**src/rtl/wave_pkg.sv**
```systemverilog
// Shared definitions for the waveform frame-capture block: FSM state
// encoding, default parameter values and fixed field widths.
package wave_pkg;

  typedef enum logic [1:0] {
    ST_IDLE    = 2'd0,
    ST_ARMED   = 2'd1,
    ST_CAPTURE = 2'd2
  } state_t;

  localparam int DEF_DECIM      = 1;
  localparam int DEF_TRIG_LEVEL = 120;
  localparam int DEF_FRAME_LEN  = 64;
  localparam int DEF_DEPTH_BITS = 4;

  // Field widths: strobe counter covers DECIM up to 65535, frame index
  // covers FRAME_LEN up to 4096, FIFO entries are {last, data}.
  localparam int CNT_W   = 16;
  localparam int IDX_W   = 12;
  localparam int ENTRY_W = 9;

endpackage

```
**src/rtl/sample_fifo.sv**
```systemverilog
// First-word-fall-through FIFO of {last, data} entries with an occupancy
// output. A write to a full FIFO is accepted only when a pop happens in
// the same cycle; otherwise the write is ignored and the caller counts it
// as a drop. The storage array itself carries no reset.
module sample_fifo import wave_pkg::*; #(
  parameter int DEPTH_BITS = DEF_DEPTH_BITS
) (
  input  logic                 i_clk,
  input  logic                 i_rst,
  input  logic                 i_wr,
  input  logic [ENTRY_W-1:0]   i_wdata,
  input  logic                 i_rd,
  output logic [ENTRY_W-1:0]   o_rdata,
  output logic                 o_valid,
  output logic                 o_full,
  output logic [DEPTH_BITS:0]  o_level
);

  localparam int DEPTH = 1 << DEPTH_BITS;
  localparam logic [DEPTH_BITS:0] LP_FULL = {1'b1, {DEPTH_BITS{1'b0}}};

  logic [ENTRY_W-1:0]    r_mem [DEPTH];
  logic [DEPTH_BITS-1:0] r_wptr;
  logic [DEPTH_BITS-1:0] r_rptr;
  logic [DEPTH_BITS:0]   r_level;

  logic w_pop;
  logic w_push;

  assign w_pop   = i_rd && (r_level != '0);
  assign w_push  = i_wr && ((r_level != LP_FULL) || w_pop);
  assign o_valid = (r_level != '0);
  assign o_full  = (r_level == LP_FULL);
  assign o_level = r_level;
  // Head is gated to zero while empty so the outputs are defined after reset.
  assign o_rdata = o_valid ? r_mem[r_rptr] : '0;

  // Storage write; no reset needed since only occupied slots are ever read.
  always_ff @(posedge i_clk) begin
    if (w_push) begin
      r_mem[r_wptr] <= i_wdata;
    end
  end

  // Pointers wrap naturally modulo the depth; level tracks push/pop balance.
  always_ff @(posedge i_clk) begin
    if (i_rst) begin
      r_wptr  <= '0;
      r_rptr  <= '0;
      r_level <= '0;
    end else begin
      if (w_push) r_wptr <= r_wptr + DEPTH_BITS'(1);
      if (w_pop)  r_rptr <= r_rptr + DEPTH_BITS'(1);
      unique case ({w_push, w_pop})
        2'b10:   r_level <= r_level + (DEPTH_BITS+1)'(1);
        2'b01:   r_level <= r_level - (DEPTH_BITS+1)'(1);
        default: r_level <= r_level;
      endcase
    end
  end

endmodule

```
**src/rtl/wave_frame_capture.sv**
```systemverilog
// Triggered frame capture of a decimated waveform. A start pulse arms the
// block; the first rising crossing of TRIG_LEVEL on a sample strobe starts
// a FRAME_LEN-sample frame that is pushed into a FWFT FIFO. Samples that
// find the FIFO full are dropped but still consume a frame slot.
module wave_frame_capture import wave_pkg::*; #(
  parameter int DECIM      = DEF_DECIM,
  parameter int TRIG_LEVEL = DEF_TRIG_LEVEL,
  parameter int FRAME_LEN  = DEF_FRAME_LEN,
  parameter int DEPTH_BITS = DEF_DEPTH_BITS
) (
  input  logic                clk,
  input  logic                rst,
  input  logic [7:0]          sample_in,
  input  logic                start,
  input  logic                abort,
  output logic [7:0]          m_data,
  output logic                m_last,
  output logic                m_valid,
  input  logic                m_ready,
  output logic                busy,
  output logic                frame_done,
  output logic                overflow,
  output logic [15:0]         drop_count,
  output logic [DEPTH_BITS:0] level
);

  localparam logic [CNT_W-1:0] LP_CNT_MAX  = CNT_W'(DECIM - 1);
  localparam logic [IDX_W-1:0] LP_IDX_LAST = IDX_W'(FRAME_LEN - 1);
  localparam logic [7:0]       LP_TRIG     = 8'(TRIG_LEVEL);

  state_t             r_state;
  state_t             w_state_nxt;
  logic [CNT_W-1:0]   r_cnt;
  logic [7:0]         r_prev;
  logic               r_prev_valid;
  logic [IDX_W-1:0]   r_idx;
  logic               r_frame_done;
  logic               r_overflow;
  logic [15:0]        r_drop_count;

  logic               w_strobe;
  logic               w_start_acc;
  logic               w_trig;
  logic               w_take;
  logic               w_is_last;
  logic               w_frame_end;
  logic               w_pop;
  logic               w_full;
  logic               w_drop;
  logic [ENTRY_W-1:0] w_rdata;

  function automatic logic [15:0] sat_inc16(input logic [15:0] v);
    return (v == 16'hFFFF) ? v : v + 16'd1;
  endfunction

  // A start is honoured only from IDLE and loses to a coincident abort.
  assign w_strobe    = (r_cnt == '0);
  assign w_start_acc = start && !abort && (r_state == ST_IDLE);
  assign w_trig      = (r_state == ST_ARMED) && w_strobe && r_prev_valid &&
                       (r_prev < LP_TRIG) && (sample_in >= LP_TRIG);
  // The trigger sample is frame sample 0; abort suppresses any write.
  assign w_take      = !abort && (w_trig || ((r_state == ST_CAPTURE) && w_strobe));
  assign w_is_last   = (r_idx == LP_IDX_LAST);
  assign w_frame_end = w_take && w_is_last;
  assign w_pop       = m_valid && m_ready;
  assign w_drop      = w_take && w_full && !w_pop;

  assign busy       = (r_state != ST_IDLE);
  assign frame_done = r_frame_done;
  assign overflow   = r_overflow;
  assign drop_count = r_drop_count;
  assign m_last     = w_rdata[8];
  assign m_data     = w_rdata[7:0];

  sample_fifo #(
    .DEPTH_BITS (DEPTH_BITS)
  ) u_fifo (
    .i_clk   (clk),
    .i_rst   (rst),
    .i_wr    (w_take),
    .i_wdata ({w_is_last, sample_in}),
    .i_rd    (m_ready),
    .o_rdata (w_rdata),
    .o_valid (m_valid),
    .o_full  (w_full),
    .o_level (level)
  );

  // FSM state register.
  always_ff @(posedge clk) begin
    if (rst) r_state <= ST_IDLE;
    else     r_state <= w_state_nxt;
  end

  // Next-state decode: abort dominates, frame ends on its last slot.
  always_comb begin
    w_state_nxt = r_state;
    unique case (r_state)
      ST_IDLE: begin
        if (w_start_acc) w_state_nxt = ST_ARMED;
      end
      ST_ARMED: begin
        if (abort)            w_state_nxt = ST_IDLE;
        else if (w_frame_end) w_state_nxt = ST_IDLE;
        else if (w_take)      w_state_nxt = ST_CAPTURE;
      end
      ST_CAPTURE: begin
        if (abort || w_frame_end) w_state_nxt = ST_IDLE;
      end
      default: w_state_nxt = ST_IDLE;
    endcase
  end

  // Strobe counter, trigger history, frame index and drop bookkeeping.
  always_ff @(posedge clk) begin
    if (rst) begin
      r_cnt        <= '0;
      r_prev       <= '0;
      r_prev_valid <= 1'b0;
      r_idx        <= '0;
      r_frame_done <= 1'b0;
      r_overflow   <= 1'b0;
      r_drop_count <= '0;
    end else begin
      if (w_start_acc || (r_cnt == LP_CNT_MAX)) r_cnt <= '0;
      else                                      r_cnt <= r_cnt + CNT_W'(1);

      if (w_strobe) r_prev <= sample_in;
      if (w_start_acc)   r_prev_valid <= 1'b0;
      else if (w_strobe) r_prev_valid <= 1'b1;

      if (w_take)                    r_idx <= w_is_last ? '0 : r_idx + IDX_W'(1);
      else if (r_state != ST_CAPTURE) r_idx <= '0;

      r_frame_done <= w_frame_end;

      if (w_start_acc) begin
        r_overflow   <= 1'b0;
        r_drop_count <= '0;
      end else if (w_drop) begin
        r_overflow   <= 1'b1;
        r_drop_count <= sat_inc16(r_drop_count);
      end
    end
  end

endmodule

```
**config.mk**
```make
export PLATFORM = asap7
export DESIGN_NAME = wave_frame_capture
export DESIGN_NICKNAME = d
export VERILOG_FILES = /design/src/rtl/wave_pkg.sv /design/src/rtl/sample_fifo.sv /design/src/rtl/wave_frame_capture.sv
export SDC_FILE = /design/constraint.sdc
export NUM_CORES = 1
export LEC_CHECK = 0
export ABC_CLOCK_PERIOD_IN_PS = 690
export BUFFER_PORTS_ARGS = -buffer_cell BUFx2_ASAP7_75t_R
export CORE_MARGIN = 1
export CORE_UTILIZATION = 37
export CORNER = TC
export DETAILED_ROUTE_END_ITERATION = 10
export GPL_TIMING_DRIVEN = 0
export PLACE_DENSITY_LB_ADDON = 0.3
export SYNTH_ARGS = -nofsm -noshare
export SYNTH_HDL_FRONTEND = slang
export SYNTH_SLANG_ARGS = --single-unit
```
**constraint.sdc**
```tcl
# times in ps, capacitances in fF
create_clock -name clk -period 690 [get_ports clk]
set_input_delay 103.5 -clock clk [delete_from_list [all_inputs] [get_ports clk]]
set_output_delay 103.5 -clock clk [all_outputs]
set_load 5 [all_outputs]
```
==> run_results.csv, run 1 <==
group,metric,value,unit
layout,area_delta_synth_final,9.378,%
timing,fin_crit,539.4,ps
worst_setup_path,max_stage_delay,83,ps
grt,overflow,0,
floorplan,rows,74,
clocking,numClockSinks,215,
yosys,synth_top_area_frac,0.4102,
worst_setup_path,worst_setup_path_start_kind,"flip-flop",
power_and_ir_drop,p_total,1.125,mW
timing,period_share,0.7818,
timing,maxSlewHeadroom,0.7253,
grt,grt_util_m2,0.1971,
clocking,clock_path_buffers,3,
run,cap_violations,0,
worst_setup_path,critPathCaptureType,"output port",
floorplan,io_pins,47,
clocking,cts_hold_buf,0,
detailed_routing,remaining_drc_errors,0,
floorplan,dieArea,498.3,µm²
yosys,ys_seq_elements,215,
clocking,clk_pin_slew_worst_paths,15,ps
detailed_routing,firstDrtPassIters,3,
detailed_routing,routed_wl,3.383,mm
floorplan,initial_core_util,0.3777,
layout,fin_nets,1264,
placed_design,dp_hpwl,2.323,mm
grt,grt_pass1_wl,5.120,mm
worst_setup_path,crit_required,587,ps
grt,grt_max_degree,14,
run_status,status,"finished, final reports clean",
worst_setup_path,critPathBufInv,3,
worst_setup_path,crit_path_frequent_cell,"BUFx2",
worst_setup_path,critPathKind,"reg2out",
power_and_ir_drop,power.leakage,174.9,nW
timing,setup_tns,0,ps
timing,fin_skew,8.755,ps
hold_path,min-delay-path-class,"in2reg",
grt,gr-usage-all-layers,0.07993,
timing,setup_viol,0,
grt,gr-usage-m4,0.01668,
yosys,syn_inst,1179,
floorplan,dieHeight,22.32,µm
power_and_ir_drop,p_per_area,6730,nW/µm²
worst_setup_path,cp_top_family,"buffers and inverters",
yosys,syn_area,152.8,µm²
timing,finalHoldViolCount,0,
clocking,cts_setup_buffers,0,
yosys,synth-main-ff-cell,"DFFHQNx1",
floorplan,core,404.6,µm²
timing,tightestPinTransition,87.90,ps
timing,max_freq,1854,MHz
detailed_routing,num_vias,10570,
detailed_routing,route.antenna.remaining_nets,0,
yosys,avgSynthCellArea,0.1296,µm²
clocking,cts_buffers,28,
worst_setup_path,crit_fanout,10,
power_and_ir_drop,irDropWorstVdd,0.002291,V
layout,n_antenna_cell,0,
yosys,synth_warnings,1,
worst_setup_path,cp_data_arrival_time,436,ps
worst_setup_path,worstPathCellList,"INVx1, BUFx2, OA211x2, OR3x1, AND3x1, OA21x2, BUFx2",
placed_design,gp_congestion,0.5819,
yosys,ys_types,38,
layout,drive_gt1_frac,0.3849,
grt,busiest_layer,"M2",
timing,rsz0062_at_grt,"false",
clocking,root_buffer,"BUFx4",
grt,grt_use_m3,0.1593,
placed_design,io_buffers,40,
yosys,synthTopCellsByArea,"DFFHQNx1 41%, NAND2x1 14%, OA21x2 11%",
clocking,cts_tree,"built",
detailed_routing,drtIter0Drc,260,
yosys,syn_nets,1194,
floorplan,dieWidth,22.32,µm
clocking,insertion_delay,103,ps
yosys,async_flop_share,0,
timing,slew_viol_final,0,
detailed_routing,drt-vias-per-instance,7.462,
grt,grt_pass1_vias,9323,
worst_setup_path,critPathSlowestCell,"DFFHQNx1",
detailed_routing,wl_per_cell,2.389,µm
clocking,htreeDepth,1,
clocking,cts_resized,0,
yosys,synth_top_area_cell,"DFFHQNx1",
yosys,ys_seq_area_frac,0.4102,
state kept, by name, summed over array words and instances (netlist names), named ones only:
| signal | flops |
|---|---|
| u_fifo.r_wptr | 4 |
| r_prev_valid | 1 |
| drop_count | 16 |
| r_prev | 5 |
| frame_done | 1 |
| overflow | 1 |
| r_idx | 12 |
| u_fifo.r_mem | 144 |
| r_cnt | 16 |
| u_fifo.o_level | 5 |
| u_fifo.r_rptr | 4 |
| r_state | 2 |
per-layer routing:
metal | vias to the layer above | wire length, µm
M1 | 4104 | -
M2 | 5900 | 1450
M3 | 493 | 1609
M4 | 69 | 252
M5 | 0 | 70
M6 | 0 | 0
M7 | - | 0
stage by stage:
stage	hold WS, ps	std cells	area (µm²)	setup slack (ps)	utilization
after floorplan	51.82	1179	152.8	208.6	-
after global placement	53.66	1367	160.1	167.4	0.3956
after detailed placement	54.05	1367	160.1	164.7	0.3956
after CTS	30.60	1416	167.2	149.4	0.4132
after global routing	28.71	1416	167.2	132.8	0.4132
final	34.96	1416	167.2	150.6	0.4132
layout make-up:
class                      instances  area [µm²]
inverter                         116       5.074
timing repair buffer              40       2.916
multi-input combinational        756       75.29
tap                              148       4.316
fill                            1967       237.4
clock buffer                      49       7.100
buffer                            92       9.769
sequential                       215       62.69
final timing paths:
kind | startpoint | to | slack (ps) | cells after the start
worst max-delay path | flip-flop | m_data[5] | 151 | 7
worst min-delay path | rst | r_state[0] | 35 | 2
worst max register to register | r_state[0] | u_fifo.o_level[3] | 225 | 13
worst min register to register | overflow | overflow | 54 | 1
synth_stat cells, types with 3 or more instances:
library cell	count
DFFHQNx1	215
NAND2x1	243
OR4x2	6
OR3x1	59
OR4x1	11
OA211x2	89
AOI211x1	3
OR2x2	19
XOR2x2	7
AND3x1	47
BUFx3	6
OAI21x1	25
BUFx6f	31
AND4x1	12
INVx1	116
NOR2x1	10
XNOR2x2	3
OA31x2	3
OA21x2	158
BUFx12f	3
BUFx2	50
AND2x2	13
AO21x1	7
AOI21x1	10
OR5x1	15
power breakdown:
group / switching (mW) / internal (mW)
logic: 0.192 / 0.184
registers: 0.0190 / 0.406
clock network: 0.137 / 0.187
cell usage in the layout, fill, tap and decap left out, types with 7 or more instances in the layout:
cell type,netlist,layout
NAND2x1,243,243
DFFHQNx1,215,215
OA21x2,158,158
INVx1,116,116
BUFx2,50,98
OA211x2,89,89
OR3x1,59,59
AND3x1,47,47
BUFx6f,31,31
BUFx8,1,27
OAI21x1,25,25
OR2x2,19,19
OR5x1,15,15
AND2x2,13,13
AND4x1,12,12
OR4x1,11,11
AOI21x1,10,10
BUFx4f,1,10
NOR2x1,10,10
XOR2x2,7,7
AO21x1,7,7
kinds of logic after synthesis:
group                      share of synthesized area
and+or+nand+nor                               0.2667
DFF                                           0.4102
buffers and inverters                        0.09712
xor gates and xnor gates                     0.01049
AOI/OAI and AO/OA                             0.2119
adders and majority gates                   0.003530
(Power assumes the default switching activity.)
==> inputs of run 2 (changes only) <==
--- a/config.mk
+++ b/config.mk
@@ -5,7 +5,7 @@
 export SDC_FILE = /design/constraint.sdc
 export NUM_CORES = 1
 export LEC_CHECK = 0
-export ABC_CLOCK_PERIOD_IN_PS = 690
+export ABC_CLOCK_PERIOD_IN_PS = 450
 export BUFFER_PORTS_ARGS = -buffer_cell BUFx2_ASAP7_75t_R
 export CORE_MARGIN = 1
 export CORE_UTILIZATION = 37
==> constraint.sdc (replaced) <==
# times in ps, capacitances in fF
create_clock -name clk -period 450 [get_ports clk]
set_input_delay 67.5 -clock clk [delete_from_list [all_inputs] [get_ports clk]]
set_output_delay 67.5 -clock clk [all_outputs]
set_load 5 [all_outputs]
==> run 2 against run 1 <==
  * Final cell count is 0.64% higher
  * Register-to-register slack worse by 210 ps
  * Global-route usage hardly changed
  * Count of clock-buffer cells in the layout stayed put
  * Core utilization is 0.48 points higher
  * Design area is 1.2% higher
  * Die area stayed put
  * Critical path type unchanged
  * Highest routed layer unchanged
==> run_results.csv, run 2 (synthesis results as in run 1) <==
group,metric,value,unit
detailed_routing,routed_wl,3.380,mm
timing,whs,8.376,ps
timing,finalHoldViolCount,0,
clocking,root_buffer,"BUFx4",
detailed_routing,route.antenna.remaining_nets,0,
timing,fin_skew,8.889,ps
detailed_routing,drtIter0Drc,242,
worst_setup_path,critPathKind,"reg2out",
placed_design,io_buffers,40,
worst_setup_path,critPathCaptureType,"output port",
floorplan,core,404.6,µm²
layout,largest_register_ff_count,144,
floorplan,rows,74,
worst_setup_path,endpoint,"m_data[6]",
worst_setup_path,worstReg2RegEnd,"u_fifo.o_level[3]",
layout,n_antenna_cell,0,
placed_design,placed_area,160.1,µm²
grt,grt_pass1_wl,5.133,mm
timing,slew_viol_final,0,
layout,largest_register,"u_fifo.r_mem",
floorplan,dieHeight,22.32,µm
timing,maxSlewHeadroom,0.7213,
detailed_routing,remaining_drc_errors,0,
hold_path,min-delay-path-class,"in2reg",
worst_setup_path,rrSetupSlack,13,ps
timing,period_share,0.9922,
power_and_ir_drop,p_per_area,10390,nW/µm²
detailed_routing,drt-vias-per-instance,7.382,
worst_setup_path,worst_setup_path_start_kind,"flip-flop",
timing,fin_crit,446.5,ps
timing,tightestPinTransition,89.18,ps
timing,max_freq,2240,MHz
clocking,clock_path_buffers,3,
layout,final_cell_area,169.1,µm²
layout,n_fill_cell,1970,
worst_setup_path,worstPathCellList,"BUFx6f, BUFx3, NAND2x1, OA211x2, OR3x1, AND3x1, OA21x2, BUFx2",
placed_design,dp_hpwl,2.323,mm
detailed_routing,dr_wl_m4,257,µm
worst_setup_path,max_stage_delay,54,ps
worst_setup_path,crit_fanout,10,
layout,area_delta_synth_final,10.64,%
power_and_ir_drop,irDropWorstVdd,0.003879,V
detailed_routing,num_vias,10520,
detailed_routing,firstDrtPassIters,4,
layout,fin_nets,1273,
layout,layout_common_cells,"243 x NAND2x1, 214 x DFFHQNx1, 158 x OA21x2",
power_and_ir_drop,power.leakage,179.6,nW
clocking,htreeDepth,1,
worst_setup_path,r2r_cells,13,
timing,setup_viol,0,
detailed_routing,dr_wl_m3,1.604,mm
layout,final_common_cell,"NAND2x1",
detailed_routing,m2_length,1.439,mm
floorplan,initial_core_util,0.3777,
timing,rsz0062_at_grt,"true",
floorplan,io_pins,47,
clocking,cts_tree,"built",
detailed_routing,wl_per_cell,2.372,µm
placed_design,gp_congestion,0.5819,
worst_setup_path,crit_required,383,ps
hold_path,whs_path_depth,2,
grt,grt_max_degree,14,
floorplan,dieWidth,22.32,µm
layout,drive_gt1_frac,0.3923,
clocking,insertion_delay,103,ps
clocking,cts_buffers,28,
worst_setup_path,critPathSlowestCell,"DFFHQNx1",
grt,overflow,0,
worst_setup_path,timing.rr.start,"r_cnt[0]",
grt,grt_pass1_vias,9368,
run,cap_violations,0,
floorplan,dieArea,498.3,µm²
clocking,numClockSinks,215,
worst_setup_path,cp_data_arrival_time,379,ps
grt,gr-usage-all-layers,0.08005,
run_status,status,"finished, final reports clean",
clocking,clk_pin_slew_worst_paths,15,ps
-- run 2: cell count changes in the layout (fill, tap and decap cells not counted) --
| cell | delta |
|---|---|
| DFFHQNx1 | -1 |
| BUFx3 | +18 |
| BUFx6f | +3 |
| INVx2 | +3 |
| DFFHQNx2 | +1 |
| BUFx4f | +8 |
| BUFx12f | +2 |
| BUFx2 | -22 |
| INVx1 | -3 |
-- run 2: layer usage --
metal / part of all wire / global-route usage / vias to the layer above
M1: - / - / 4122
M7: 0 / 0 / -
M4: 0.076 / 0.01668 / 68
M2: 0.43 / 0.1973 / 5822
M6: 0 / 0 / 0
M3: 0.47 / 0.1585 / 508
M5: 0.023 / 0.01667 / 0
-- run 2: where the power goes --
part | switching, mW | total [mW] | leakage (nW) | internal (mW)
Sequential | 0.0269 | 0.650 | 46.4 | 0.623
Combinational | 0.302 | 0.611 | 124 | 0.308
Clock | 0.210 | 0.497 | 9.26 | 0.287
Total | 0.539 | 1.76 | 180 | 1.22
-- run 2: layout make-up --
| type | count | area [µm²] | share of cell area |
|---|---|---|---|
| multi-input cells | 756 | 75.29 | 0.4453 |
| flip-flops and latches | 215 | 62.71 | 0.3709 |
| plain buffers | 92 | 10.70 | 0.06329 |
| clock buffers | 49 | 7.100 | 0.04199 |
| inverters | 116 | 5.118 | 0.03027 |
| well taps | 148 | 4.316 | 0.02552 |
| repair buffers | 49 | 3.849 | 0.02276 |
-- run 2: worst min path at each step --
stage                      start            endpoint  slack [ps]
floorplan               overflow            overflow          52
global placement    r_prev_valid        r_prev_valid          54
detailed placement      overflow            overflow          54
CTS                 sample_in[0]  u_fifo.r_mem[2][0]         0.4
global route        sample_in[6]  u_fifo.r_mem[5][6]           1
finish              sample_in[3]  u_fifo.r_mem[2][3]           8
-- run 2: repair_timing --
action / in CTS / in global routing
gates resized for setup: 32 / 16
hold buffers: 2 / 3
setup buffers: 2 / 2
endpoints found under the setup margin: 10 / 10
endpoints found under the hold margin: 2 / 18
pin swaps: 4 / 6
-- run 2: through the flow --
| step | power [mW] | cells | worst slack, ps | TNS (ps) | utilization |
|---|---|---|---|---|---|
| detailed placement | 1.243 | 1367 | -39.30 | -63.43 | 0.3956 |
| global route | 1.805 | 1425 | -9.552 | -63.84 | 0.4179 |
| finish | 1.757 | 1425 | 3.525 | 0 | 0.4179 |
| CTS | 1.747 | 1420 | -1.822 | -3.218 | 0.4156 |
| global placement | 1.242 | 1367 | -36.58 | -57.11 | 0.3956 |
| floorplan | 1.123 | 1179 | 4.589 | 0 | - |
-- run 2: worst max-delay path: cells and delay by family, from the launching register on --
family	cells	cell delay [ps]
compound gates	2	60
flops	1	54
buf+inv	3	89
simple gates	3	68
